===== src/rtl/ram_arbiter_ctrl.sv =====
// ram_arbiter_ctrl: two-requester round-robin front end for a RAM that takes
// 10-bit command words {cmd[1:0], payload[7:0]} and answers reads on a
// separate valid/data pair. One transaction is in flight at a time; the
// requester that issued it gets a single-cycle completion pulse.
//
// Command encoding on ram_din:
//   2'b00 : write address      2'b01 : write data
//   2'b10 : read address       2'b11 : read go (payload 8'h00)
module ram_arbiter_ctrl #(
   parameter int unsigned TIMEOUT = 8
) (
   input  logic        clk,
   input  logic        rst,
   input  logic [1:0]  req_valid,
   input  logic [1:0]  req_wr,
   input  logic [15:0] req_addr,
   input  logic [15:0] req_wdata,
   output logic [1:0]  req_ready,
   output logic [1:0]  rsp_valid,
   output logic [7:0]  rsp_rdata,
   output logic        rsp_err,
   output logic        busy,
   output logic [9:0]  ram_din,
   output logic        ram_rx_valid,
   input  logic [7:0]  ram_dout,
   input  logic        ram_tx_valid
);

   typedef enum logic [2:0] {
      S_IDLE  = 3'd0,
      S_ADDR  = 3'd1,
      S_WDATA = 3'd2,
      S_RCMD  = 3'd3,
      S_WAIT  = 3'd4,
      S_RESP  = 3'd5
   } state_t;

   localparam logic [1:0] CMD_WADDR = 2'b00;
   localparam logic [1:0] CMD_WDATA = 2'b01;
   localparam logic [1:0] CMD_RADDR = 2'b10;
   localparam logic [1:0] CMD_RGO   = 2'b11;

   // Index of the last WAIT cycle; a read still unanswered here times out.
   localparam logic [7:0] LAST_WAIT = 8'(TIMEOUT - 1);

   // Controller state and the latched copy of the accepted transaction.
   state_t      state_q;
   logic        last_grant_q;   // index of the requester granted most recently
   logic        owner_q;        // index of the requester that owns the transaction
   logic        wr_q;
   logic [7:0]  addr_q;
   logic [7:0]  wdata_q;
   logic [7:0]  wait_cnt_q;

   // Registered outputs.
   logic [1:0]  rsp_valid_q;
   logic [7:0]  rsp_rdata_q;
   logic        rsp_err_q;
   logic [9:0]  ram_din_q;
   logic        ram_rx_valid_q;

   // Per-requester views of the packed request buses.
   logic [7:0]  addr_lane  [2];
   logic [7:0]  wdata_lane [2];

   logic [1:0]  grant;
   logic        grant_idx;

   generate
      for (genvar gi = 0; gi < 2; gi++) begin : g_lane
         assign addr_lane[gi]  = req_addr[8*gi +: 8];
         assign wdata_lane[gi] = req_wdata[8*gi +: 8];
      end
   endgenerate

   // Round-robin pick: a lone requester always wins; on a tie the requester
   // that was not served last time wins.
   always_comb begin
      grant = 2'b00;
      case (req_valid)
         2'b01:   grant = 2'b01;
         2'b10:   grant = 2'b10;
         2'b11:   grant = last_grant_q ? 2'b01 : 2'b10;
         default: grant = 2'b00;
      endcase
   end

   assign grant_idx = grant[1];

   // Ready is only offered while idle, and is forced low for the whole of
   // reset rather than waiting for state to settle.
   assign req_ready    = ((state_q == S_IDLE) && !rst) ? grant : 2'b00;
   assign busy         = (state_q != S_IDLE);
   assign rsp_valid    = rsp_valid_q;
   assign rsp_rdata    = rsp_rdata_q;
   assign rsp_err      = rsp_err_q;
   assign ram_din      = ram_din_q;
   assign ram_rx_valid = ram_rx_valid_q;

   // Transaction sequencer; outputs are computed one cycle ahead so that they
   // are registered and line up with the state they belong to.
   always_ff @(posedge clk or posedge rst) begin
      if (rst) begin
         state_q        <= S_IDLE;
         last_grant_q   <= 1'b1;
         owner_q        <= 1'b0;
         wr_q           <= 1'b0;
         addr_q         <= 8'h00;
         wdata_q        <= 8'h00;
         wait_cnt_q     <= 8'h00;
         rsp_valid_q    <= 2'b00;
         rsp_rdata_q    <= 8'h00;
         rsp_err_q      <= 1'b0;
         ram_din_q      <= 10'h000;
         ram_rx_valid_q <= 1'b0;
      end else begin
         // Strobes are single-cycle unless a state below re-asserts them.
         ram_rx_valid_q <= 1'b0;
         ram_din_q      <= 10'h000;
         rsp_valid_q    <= 2'b00;

         case (state_q)
            S_IDLE: begin
               if (grant != 2'b00) begin
                  owner_q        <= grant_idx;
                  wr_q           <= req_wr[grant_idx];
                  addr_q         <= addr_lane[grant_idx];
                  wdata_q        <= wdata_lane[grant_idx];
                  last_grant_q   <= grant_idx;
                  ram_rx_valid_q <= 1'b1;
                  ram_din_q      <= {(req_wr[grant_idx] ? CMD_WADDR : CMD_RADDR),
                                     addr_lane[grant_idx]};
                  state_q        <= S_ADDR;
               end
            end

            S_ADDR: begin
               ram_rx_valid_q <= 1'b1;
               if (wr_q) begin
                  ram_din_q <= {CMD_WDATA, wdata_q};
                  state_q   <= S_WDATA;
               end else begin
                  ram_din_q <= {CMD_RGO, 8'h00};
                  state_q   <= S_RCMD;
               end
            end

            S_WDATA: begin
               // Writes complete unconditionally with a clean, zero response.
               rsp_valid_q <= owner_q ? 2'b10 : 2'b01;
               rsp_rdata_q <= 8'h00;
               rsp_err_q   <= 1'b0;
               state_q     <= S_RESP;
            end

            S_RCMD: begin
               wait_cnt_q <= 8'h00;
               state_q    <= S_WAIT;
            end

            S_WAIT: begin
               if (ram_tx_valid) begin
                  rsp_valid_q <= owner_q ? 2'b10 : 2'b01;
                  rsp_rdata_q <= ram_dout;
                  rsp_err_q   <= 1'b0;
                  state_q     <= S_RESP;
               end else if (wait_cnt_q == LAST_WAIT) begin
                  rsp_valid_q <= owner_q ? 2'b10 : 2'b01;
                  rsp_rdata_q <= 8'h00;
                  rsp_err_q   <= 1'b1;
                  state_q     <= S_RESP;
               end else begin
                  wait_cnt_q <= wait_cnt_q + 8'd1;
               end
            end

            S_RESP: begin
               state_q <= S_IDLE;
            end

            default: begin
               state_q <= S_IDLE;
            end
         endcase
      end
   end

endmodule


===== config.mk =====
export PLATFORM = asap7
export DESIGN_NAME = ram_arbiter_ctrl
export DESIGN_NICKNAME = d
export VERILOG_FILES = /design/src/rtl/ram_arbiter_ctrl.sv
export SDC_FILE = /design/constraint.sdc
export NUM_CORES = 1
export LEC_CHECK = 0
export ABC_AREA = 1
export BUFFER_PORTS_ARGS = -buffer_cell BUFx3_ASAP7_75t_R
export CAP_MARGIN = 20
export CORE_UTILIZATION = 58
export CORNER = TC
export DETAILED_ROUTE_END_ITERATION = 10
export HOLD_SLACK_MARGIN = 6.0
export PLACE_DENSITY_LB_ADDON = 0.08
export RECOVER_POWER = 50
export SETUP_SLACK_MARGIN = 15.0
export SYNTH_ARGS = -nofsm -noshare
export SYNTH_HDL_FRONTEND = slang
export SYNTH_SLANG_ARGS = --single-unit

===== constraint.sdc =====
# times in ps, capacitances in fF
create_clock -name clk -period 450 [get_ports clk]
set_input_delay 0 -clock clk [delete_from_list [all_inputs] [get_ports clk]]
set_output_delay 0 -clock clk [all_outputs]
set_load 2 [all_outputs]

; Word-level counts from Yosys, hierarchy flattened
; Index checks and enable logic that the tools add are counted.
[word_totals]
reg_bits = 44
word_cells = 73
out_inout_bits = 25
in_bits = 47
[classes]
reduce_logical = 11
order_cmp = 2
addsub = 1
muxes = 35
n_eq_ne = 12
bitwise_logic = 1
[op_table]
columns = op, count
row1 = $mux 8, 10
row2 = $pmux 8 s2, 2
row3 = $mux 10, 2
row4 = $pmux 10 s2, 1
row5 = $pmux 3 s5, 1
row6 = $mux 2, 6
row7 = $mux 3, 3
row8 = $add 8x1->8 const B, 1
row9 = $eq 8x3->1 const B, 1
row10 = $eq 3x2->1 const B, 2
row11 = $mux 1, 6
row12 = $pmux 2 s3, 1
row13 = $reduce_and 2->1, 3
row14 = $reduce_bool 2->1, 3
row15 = $eq 2x2->1 const B, 2
row16 = $ne 2x2->1 const B, 2
row17 = $pmux 1 s2, 2
row18 = $pmux 2 s2, 1
row19 = $eq 3x1->1 const B, 1
row20 = $eq 3x3->1 const B, 1
row21 = $logic_not 3->1, 1
row22 = $ne 3x3->1 const B, 1
row23 = $reduce_and 3->1, 1
row24 = $reduce_bool 3->1, 1
row25 = other kinds (7), 7

; Logic depth before layout (Yosys ltp)
; Gate-level depths: netlist of run 1.
[logic_depth]
ltp_word = 8
mapped_depth = 8
mapped_depth_nobuf = 8

; Worst setup path before layout of run 1
; OpenSTA, ideal clock, no wires.
[synth_timing]
kind = register -> register
start = reg state_q[0]
end = reg rsp_rdata_q[0] (netlist: rsp_rdata[0])
required_time_ps = 423.1
path_stages_with_launch = 7
synth_period_minus_slack_ps = 251.5
path_buffers = 0
setup_slack_ps = 198.5
arrival_time_ps = 224.6
setup_time_ps = 26.9
cell_sequence = DFFASRHQNx1 NAND2x2 NOR2x2 OA21x2 NAND2x2 INVx4 OAI21x1
[synth_between]
elab_chain_cells = 3
elab_cells_between_ends = 6
classes_between = eq/ne: 3 / mux: 1 / reduce/logical: 2
[synth_lines]
columns = item, line
row1 = from (decl), 47  ; state_t state_q;
row2 = from (signal assigned), 104  ; state_q <= S_IDLE;
row3 = from (signal assigned), 133  ; state_q <= S_ADDR;
row4 = from (signal assigned), 141  ; state_q <= S_WDATA;
row5 = $eq 3x3->1 or $eq 3x2->1 (tied branches), 122  ; case (state_q)
row6 = $ne 3x3->1 (no line) or $reduce_bool 2->1 (tied branches), n/a
row7 = $reduce_and 2->1 (no line), n/a
row8 = to (signal assigned), 164  ; rsp_rdata_q <= ram_dout;
row9 = to (decl), 57  ; logic [7:0] rsp_rdata_q;
; Parallel ways exist; a longest one is shown, timed or not.
; A chain may end at the register's enable or synchronous reset.

; Final worst setup path of run 1
[layout_timing]
start = reg state_q[2]
end = reg wdata_q[7]
[layout_between]
elab_chain_cells = 2
[layout_lines]
columns = item, line
row1 = $logic_not 3->1, 122
row2 = $reduce_and 2->1 (no line), n/a
row3 = to (signal assigned), 128  ; wdata_q <= wdata_lane[grant_idx];
row4 = to (decl), 52  ; logic [7:0] wdata_q;
; Every way passes these cells.

==> results.md, run 1 <==
Yosys:
- A synthesized cell averages 0.141 um2.
- Of the synthesized area, sequential elements account for 0.457.
- The portion of synthesized cell area occupied by the leading cell type is 0.457.
- The post-synthesis cell area is 36.5 um2.
- Among all cell types in the netlist, the one instantiated most often is INVx1.
- For this run, the number of Yosys warnings is 1.
- By count the netlist is led by INVx1 (46), DFFASRHQNx1 (44), NAND2x1 (26).
- Sorting the synthesized cells by area gives the leading types as DFFASRHQNx1 (46%), AOI21x1 (7.0%), NAND2x1 (6.2%), INVx1 (5.5%), OAI21x1 (5.4%).
- The fraction of registers with async set/reset is 1.00.
- The netlist uses 27 different library cells.
- In the synthesized netlist the dominant register cell turns out to be DFFASRHQNx1.
- The total of flip-flops plus latches after synthesis is 44.
- The synthesized instance count is 259.
- The post-synthesis cell type with the largest combined area is DFFASRHQNx1.

STA:
- Setup repair after global routing left no endpoint under its margin.
- Setup violations remaining at the end of the flow were counted as 0.
- Final hold analysis gives a worst-case slack of 10.5 ps.
- The worst pin sits at a relative slew slack of -0.229.
- Static timing analysis puts the maximum clock frequency at 3020 MHz.
- Of the available clock period, the critical path in the final layout requires 0.737.
- The transition at the pin with the smallest max-transition slack is 393 ps.
- The number of slew-limit violations in the final report came to 47.
- The number of hold violations in the final report was 0.
- Setup total negative slack on the finished layout was measured at 0 ps.
- The worst path in the final design needs a cycle of 332 ps, including I/O delays and setup.
- Clock skew on the completed layout was measured at 5.07 ps.

Floorplanning:
- The number of rows created at floorplan is 29.
- Measured along the x axis, the die boundary spans 9.94 um.
- The chip height is 9.94 um.
- For this design the top-level I/O count stands at 72.
- The effective utilization at floorplan is 0.592.
- The die outline area is 98.7 um2.
- The core region area is 61.7 um2.

Cells and area:
- Relative to the synthesized area, the layout overhead comes to 54.1%.
- Of the cells placed in the final design, the portion with a size suffix greater than 1 is 0.514.
- The number of antenna diodes in the final layout is 0.
- Once layout is complete, the utilization of the core stands at 0.912.
- The net count of the finished layout is 562.

Clocking:
- In this run, CTS created clock tree buffers numbering 5.
- The H-tree was split into 2 levels.
- The clock sink total is 44.
- The post-CTS resize count is 0.
- The TritonCTS clock tree is done.
- The clock-pin slew on the worst setup and hold paths is 42 ps.
- The clock reaches the later pin of the worst-skew pair after 56 ps.
- Clock tree synthesis selected as its root buffer the cell BUFx2.
- The maximum buffer depth of the clock tree is 2.
- The total setup buffers inserted after CTS is 0.

Critical path:
- The worst setup path is captured at a register.
- The most critical setup path has its startpoint at state_q[2].
- At the worst endpoint, the arrival time is 373 ps.
- The critical path runs through a total of 7 cells.
- The critical path is of the reg2reg type.
- The startpoint of the worst-slack reg-to-reg timing path is state_q[2].
- Among all stages on the critical path, the largest delay is contributed by DFFASRHQNx1.
- The signal on the critical path passes through NAND2x1, OR3x1, BUFx3, AOI21x1, BUFx2, AOI22x1, BUFx2.
- For the worst flop-to-flop path, the logic depth is 7.
- The critical path's largest stage delay is 97 ps.
- Data on the critical path is required at its endpoint by 492 ps.
- In this run the critical register-to-register path is captured at wdata_q[7].
- The maximum fanout along the worst path is 29.
- The critical path ends at wdata_q[7].
- Counting stages on the worst path, the most repeated cell is BUFx2.
- The startpoint type of the worst setup path is a register.
- The kind of cell with the highest combined delay along the critical path is buffers and inverters.
- For flop-to-flop paths, the worst setup slack is 118 ps.
- The critical path buffer and inverter count is 3.

Routing:
- Dividing the detail-routed wire length by the instance count gives 1.93 um.
- Detailed routing placed a total of 140 um of wire on M4.
- For this block, the routed nets add up to 1110 um of wire.
- The DRC violations left is 0.
- The detailed-routing wirelength on M2 is 315 um.
- The first detailed-routing pass ran for 4 iterations.
- Dividing the detail-routed via count by the number of cells gives 6.24.
- In this run the remaining antenna-violating nets after routing total 0.
- The routed wire length on M3 is 603 um.
- For this block, the initial DRC count from the detailed router was 70.
- The total number of vias is 3,584.

Power and ir drop:
- The power share of the clock group is 0.090.
- Of the total power, the share spent switching nets is 0.437.
- In this run the static leakage power is 43.4 nW.
- The switching power summed over all nets is 0.265 mW.
- The share of total power dissipated in sequential elements is 0.353.
- Power spread over the standard cell area amounts to 10,800 mW/mm2.
- Of the total power, combinational logic draws 0.557.
- The internal power component is 0.341 mW.
- VDD sags by at most 4.05 mV.
- The overall power after layout is 0.606 mW.

Worst hold path:
- The worst hold path belongs to the class in2reg.

Global route:
- The overall fraction of global-route tracks in use is 0.112.
- The via count of the first global-routing pass was 3,105.
- Entering global routing, the biggest net connects 47 pins.
- Summed over all layers, the global routing overflow is 0.
- The first global-routing pass estimated 1420 um of wire.

Status:
- The run finished, with violations left.
- The final reports fail on slew limit.

Flow run:
- The max-cap check violation count is 0.

Placement:
- The half-perimeter wire length after detailed placement is 515 um.
- The final weighted congestion in routability-driven placement is 0.525.
- The number of input and output port buffers inserted is 71.
==> cell usage in the layout (no fill, tap or decap), types with 2 or more instances in the layout <==
| cell | netlist | layout |
|---|---|---|
| OR3x1 | 10 | 10 |
| NAND2x1 | 26 | 26 |
| OA21x2 | 5 | 5 |
| AO21x1 | 5 | 5 |
| INVx3 | 0 | 3 |
| INVx2 | 8 | 8 |
| NOR2x1 | 12 | 12 |
| NOR2x2 | 3 | 3 |
| INVx1 | 46 | 46 |
| AOI21x1 | 22 | 22 |
| BUFx3 | 4 | 60 |
| AND4x1 | 2 | 2 |
| NAND2x2 | 7 | 7 |
| AND2x2 | 13 | 13 |
| AND3x1 | 6 | 6 |
| OAI22x1 | 8 | 8 |
| OAI21x1 | 17 | 17 |
| BUFx2 | 2 | 160 |
| TIEHIx1 | 1 | 44 |
| AOI22x1 | 8 | 8 |
| OR2x2 | 2 | 2 |
| DFFASRHQNx1 | 44 | 44 |
==> power groups by stage <==
stage          sequential [mW]  clock (mW)  combinational [mW]
2_1_floorplan            0.208           0               0.203
3_3_place_gp             0.211           0               0.257
3_5_place_dp             0.212           0               0.260
4_1_cts                  0.208      0.0532               0.316
5_1_grt                  0.215      0.0575               0.349
6_report                 0.214      0.0547               0.337
==> worst reg2reg max path, stage delays in order, from the launching register on <==
cell         delay [ps]
DFFASRHQNx1          97
NAND2x1              36
OR3x1                22
BUFx3                60
AOI21x1              34
BUFx2                29
AOI22x1              15
BUFx2                24
==> metrics by stage <==
stage / instances / setup WS, ps / area (um2)
6_report: 574 / 118 / 56.3
5_1_grt: 574 / 115 / 56.3
4_1_cts: 535 / 140 / 53.7
3_5_place_dp: 424 / 146 / 45.6
3_3_place_gp: 424 / 151 / 45.6
2_1_floorplan: 302 / 198 / 38.4
==> registers in the layout, indices dropped and copies added (netlist names) <==
signal,cells
last_grant_q,1
wait_cnt_q,8
wr_q,1
owner_q,1
rsp_valid,2
ram_rx_valid,1
ram_din,10
rsp_err,1
wdata_q,8
rsp_rdata,8
state_q,3
==> routing by layer <==
layer  track usage  vias to the layer above  share of wire
M6               0                        0              0
M5          0.0362                        0          0.046
M3           0.243                      392           0.54
M2           0.233                     1849           0.28
M1               -                     1282              -
M4          0.0298                       61           0.13
M7               0                        -              0
==> how the worst min path moves through the flow <==
stage,cells past startpoint,from,endpoint
after floorplan,2,req_addr[0],ram_din[0]
after global placement,3,req_addr[6],ram_din[6]
after detailed placement,3,req_addr[6],ram_din[6]
after CTS,4,ram_dout[6],rsp_rdata[6]
after global routing,6,req_wdata[5],wdata_q[5]
final,6,req_wdata[5],wdata_q[5]
==> logic make-up after synthesis <==
kind of cell	share of synthesized area
flops	0.457
simple gates	0.219
compound gates	0.219
buf+inv	0.0958
other cells	0.00120
xor+xnor	0.00878
==> timing repair <==
action                                 CTS  global route
hold buffers                           103            39
setup endpoints to repair                0             0
endpoints found under the hold margin   75            67
==> cell type report <==
cell class | instances | area (um2)
timing repair buffer | 215 | 16.5
tie | 44 | 1.92
inverter | 55 | 2.57
fill | 192 | 5.42
tap | 58 | 1.69
clock inverter | 3 | 0.219
sequential | 44 | 16.7
clock buffer | 5 | 0.365
multi-input combinational | 150 | 16.3
Note: power is estimated with default switching activity, not from simulation.
==> inputs of run 2 (changes only) <==
- CORE_UTILIZATION: 58 -> 49
- clock period: 450 -> 290 ps (I/O delays scaled with it)
==> run 2 against run 1 <==
  * The flow now finishes without violations
  * Non-clock buffer count is 2 higher
  * Total power rose by 51%
  * Clock-buffer cell count rose by 2
  * Hold slack lost 4.3 ps
  * First-iteration DRC count shrank 36%
  * Critical endpoint is now wdata_q[6]
==> results.md, run 2 (synthesis gave the netlist of run 1 again) <==
Status:
- Result of the run: complete, no violations (was finished, violations left).

Power and ir drop:
- The power share of the clock group is 0.110 (was 0.090).
- The sequential power share is 0.339 (was 0.353).
- The switching share of power was 0.407 (was 0.437).
- The internal power component is 0.544 mW (was 0.341 mW).
- The switching power summed over all nets is 0.373 mW (was 0.265 mW).
- The share of total power in combinational logic is 0.551 (was 0.557).
- The power density over the cells came to 16,100 mW/mm2 (was 10,800 mW/mm2).
- The static leakage is 44.7 nW (was 43.4 nW).
- The maximum ir drop on the vdd rail is 5.15 mV (was 4.05 mV).

Routing:
- The number of DRC markers in iteration 0 came to 45 (was 70).
- The detailed-routing wirelength on M2 is 297 um (was 315 um).
- The DRC violations left is 0 (unchanged).
- The final routed wire length divided by cell count was 1.50 um (was 1.93 um).
- The routed wire length is 868 um (was 1110 um).
- The routed wire length on M3 is 459 um (was 603 um).
- The number of detailed-routing iterations run before antenna repair is 2 (was 4).
- The total number of vias is 3,207 (was 3,584).
- The number of vias per cell is 5.53 (was 6.24).
- The routed wire length on M4 is 75 um (was 140 um).
- The number of antenna-violating nets in the routed design came to 0 (unchanged).

Floorplanning:
- The die outline area is 113 um2 (was 98.7 um2).
- The total I/O pin count is 72 (unchanged).
- The effective utilization at floorplan came to 0.508 (was 0.592).
- The chip height is 10.6 um (was 9.94 um).
- The die span in x is 10.6 um (was 9.94 um).
- The number of rows created at floorplan is 31 (was 29).
- The core region area was 71.9 um2 (was 61.7 um2).

Critical path:
- The critical path class was reg2reg (unchanged).
- The type of destination of the critical path is a register (unchanged).
- The maximum fanout along the worst path came to 29 (unchanged).
- The startpoint type of the worst setup path is a register (unchanged).
- The critical path data required time came to 336 ps (was 492 ps).
- The signal arrival time at the worst endpoint is 313 ps (was 373 ps).

STA:
- The total setup violations reported at the end of the flow is 0 (unchanged).
- The final worst-path setup slack was 22.8 ps (was 118 ps).
- RSZ-0062 raised after global routing: false (unchanged).
- The post-route clock period utilization is 0.921 (was 0.737).
- The number of slew-limit violations in the final report was 0 (was 47).
- The worst slew slack as a fraction of its limit was 0.601 (was -0.229).
- The number of hold violations in the final report was 0 (unchanged).
- The minimum period implied by the final worst setup slack was 267 ps (was 332 ps).
- The worst hold-check slack was 6.23 ps (was 10.5 ps).
- The post-route setup TNS came to 0 ps (unchanged).
- The transition at the pin with the smallest max-transition slack was 128 ps (was 393 ps).
- The post-route clock skew is 6.09 ps (was 5.07 ps).
- The fmax is 3740 MHz (was 3020 MHz).

Clocking:
- The cell chosen for the clock root is BUFx2 (unchanged).
- The maximum buffer depth of the clock tree was 2 (unchanged).
- The insertion delay of the later-clocked pin in the worst-skew pair was 56 ps (about the same).
- The TritonCTS clock tree was done (unchanged).
- The number of levels the H-tree was split into is 2 (unchanged).
- The post-CTS resize count was 0 (unchanged).
- The number of CTS-inserted buffers is 5 (unchanged).
- The clock-pin slew on the worst setup and hold paths is 42 ps (about the same).
- The clock sink total is 44 (unchanged).

Worst hold path:
- The classification of the worst-slack hold path is in2reg (unchanged).

Cells and area:
- The fraction of layout cells with a size suffix above 1 is 0.515 (was 0.514).
- The sequential standard cell area is 16.7 um2 (unchanged).
- The layout net count was 564 (was 562).
- The most common library cell in the layout ignoring fill and taps is BUFx2 (unchanged).
- The count of filler cells inserted in the layout was 360 (was 192).
- Most frequent cells in the layout: BUFx2 (153), BUFx3 (66), INVx1 (46), DFFASRHQNx1 (44), TIEHIx1 (44) (was BUFx2 (160), BUFx3 (60), INVx1 (46), DFFASRHQNx1 (44), TIEHIx1 (44)).
- The area growth from synthesis to layout is 56.2% (was 54.1%).
- The final standard cell utilization of the core is 0.794 (was 0.912).
- The number of flip-flops under the largest register name is 10 (unchanged).
- The number of antenna diodes came to 0 (unchanged).
- The multi-input gate area in the final layout came to 16.3 um2 (unchanged).

Global route:
- The via count of the first global-routing pass came to 2,956 (was 3,105).
- The overall fraction of global-route tracks in use is 0.0893 (was 0.112).
- The aggregate global routing overflow is 0 (unchanged).
- The largest net degree at the start of global routing is 30 (was 47).
- The first-pass GRT wire length was 1300 um (was 1420 um).

Placement:
- The number of input and output port buffers inserted is 71 (unchanged).
- The setup slack after placement came to 23.3 ps (was 146 ps).
- The half-perimeter wire length after detailed placement is 535 um (was 515 um).
- The final weighted congestion in routability-driven placement is 0.510 (was 0.525).

Flow run:
- The max-cap check violation count is 0 (unchanged).
-- run 2: stage by stage --
step / cells / area (um2) / total power [mW]
floorplan: 302 / 38.4 / 0.637
global placement: 435 / 46.4 / 0.741
detailed placement: 435 / 46.4 / 0.747
CTS: 545 / 54.6 / 0.895
global route: 580 / 57.1 / 0.950
finish: 580 / 57.1 / 0.918
-- run 2: repair_timing --
action,in CTS,in global routing
setup buffers,0,3
hold buffers,102,32
endpoints found under the setup margin,0,5
endpoints found under the hold margin,48,15
-- run 2: metal layers --
metal  track usage  vias to the layer above  part of all wire
M1               -                     1286                 -
M4          0.0281                       38             0.086
M6               0                        0                 0
M5          0.0248                        0             0.040
M2           0.193                     1700              0.34
M3           0.188                      183              0.53
M7               0                        -                 0
-- run 2: path summary, 6_finish.rpt --
kind | start | endpoint | slack [ps] | cells after the start
max in group asynchronous | rst | last_grant_q | 193 | 5
min in group asynchronous | rst | ram_din[8] | 19 | 5
hold reg to reg | rsp_rdata[0] | rsp_rdata[0] | 53 | 1
hold / removal | req_wdata[13] | wdata_q[5] | 6 | 6
setup / recovery | state_q[0] | wdata_q[6] | 23 | 8
setup reg to reg | state_q[0] | wdata_q[6] | 23 | 8
-- run 2: worst max-delay path, cell delays in order, from the launching register on --
cell and delay [ps]:
DFFASRHQNx1 68, BUFx6f 26, NAND2x1 15, OR3x1 22, BUFx6f 35, AOI21x1 19
BUFx2 24, AOI22x1 13, BUFx2 22
-- run 2: final cells by class --
type / count / share of cell area
multi-input combinational: 150 / 0.286
clock inverter: 1 / 0.00128
clock buffer: 7 / 0.0125
timing repair buffer: 217 / 0.298
inverter: 55 / 0.0450
tap: 62 / 0.0317
sequential: 44 / 0.292
tie: 44 / 0.0337
-- run 2: power by group through the flow --
stage / logic (mW) / registers [mW] / clock network [mW]
6_report: 0.506 / 0.311 / 0.101
5_1_grt: 0.530 / 0.315 / 0.105
4_1_cts: 0.476 / 0.319 / 0.100
3_5_place_dp: 0.421 / 0.325 / 0
3_3_place_gp: 0.418 / 0.324 / 0
2_1_floorplan: 0.315 / 0.322 / 0
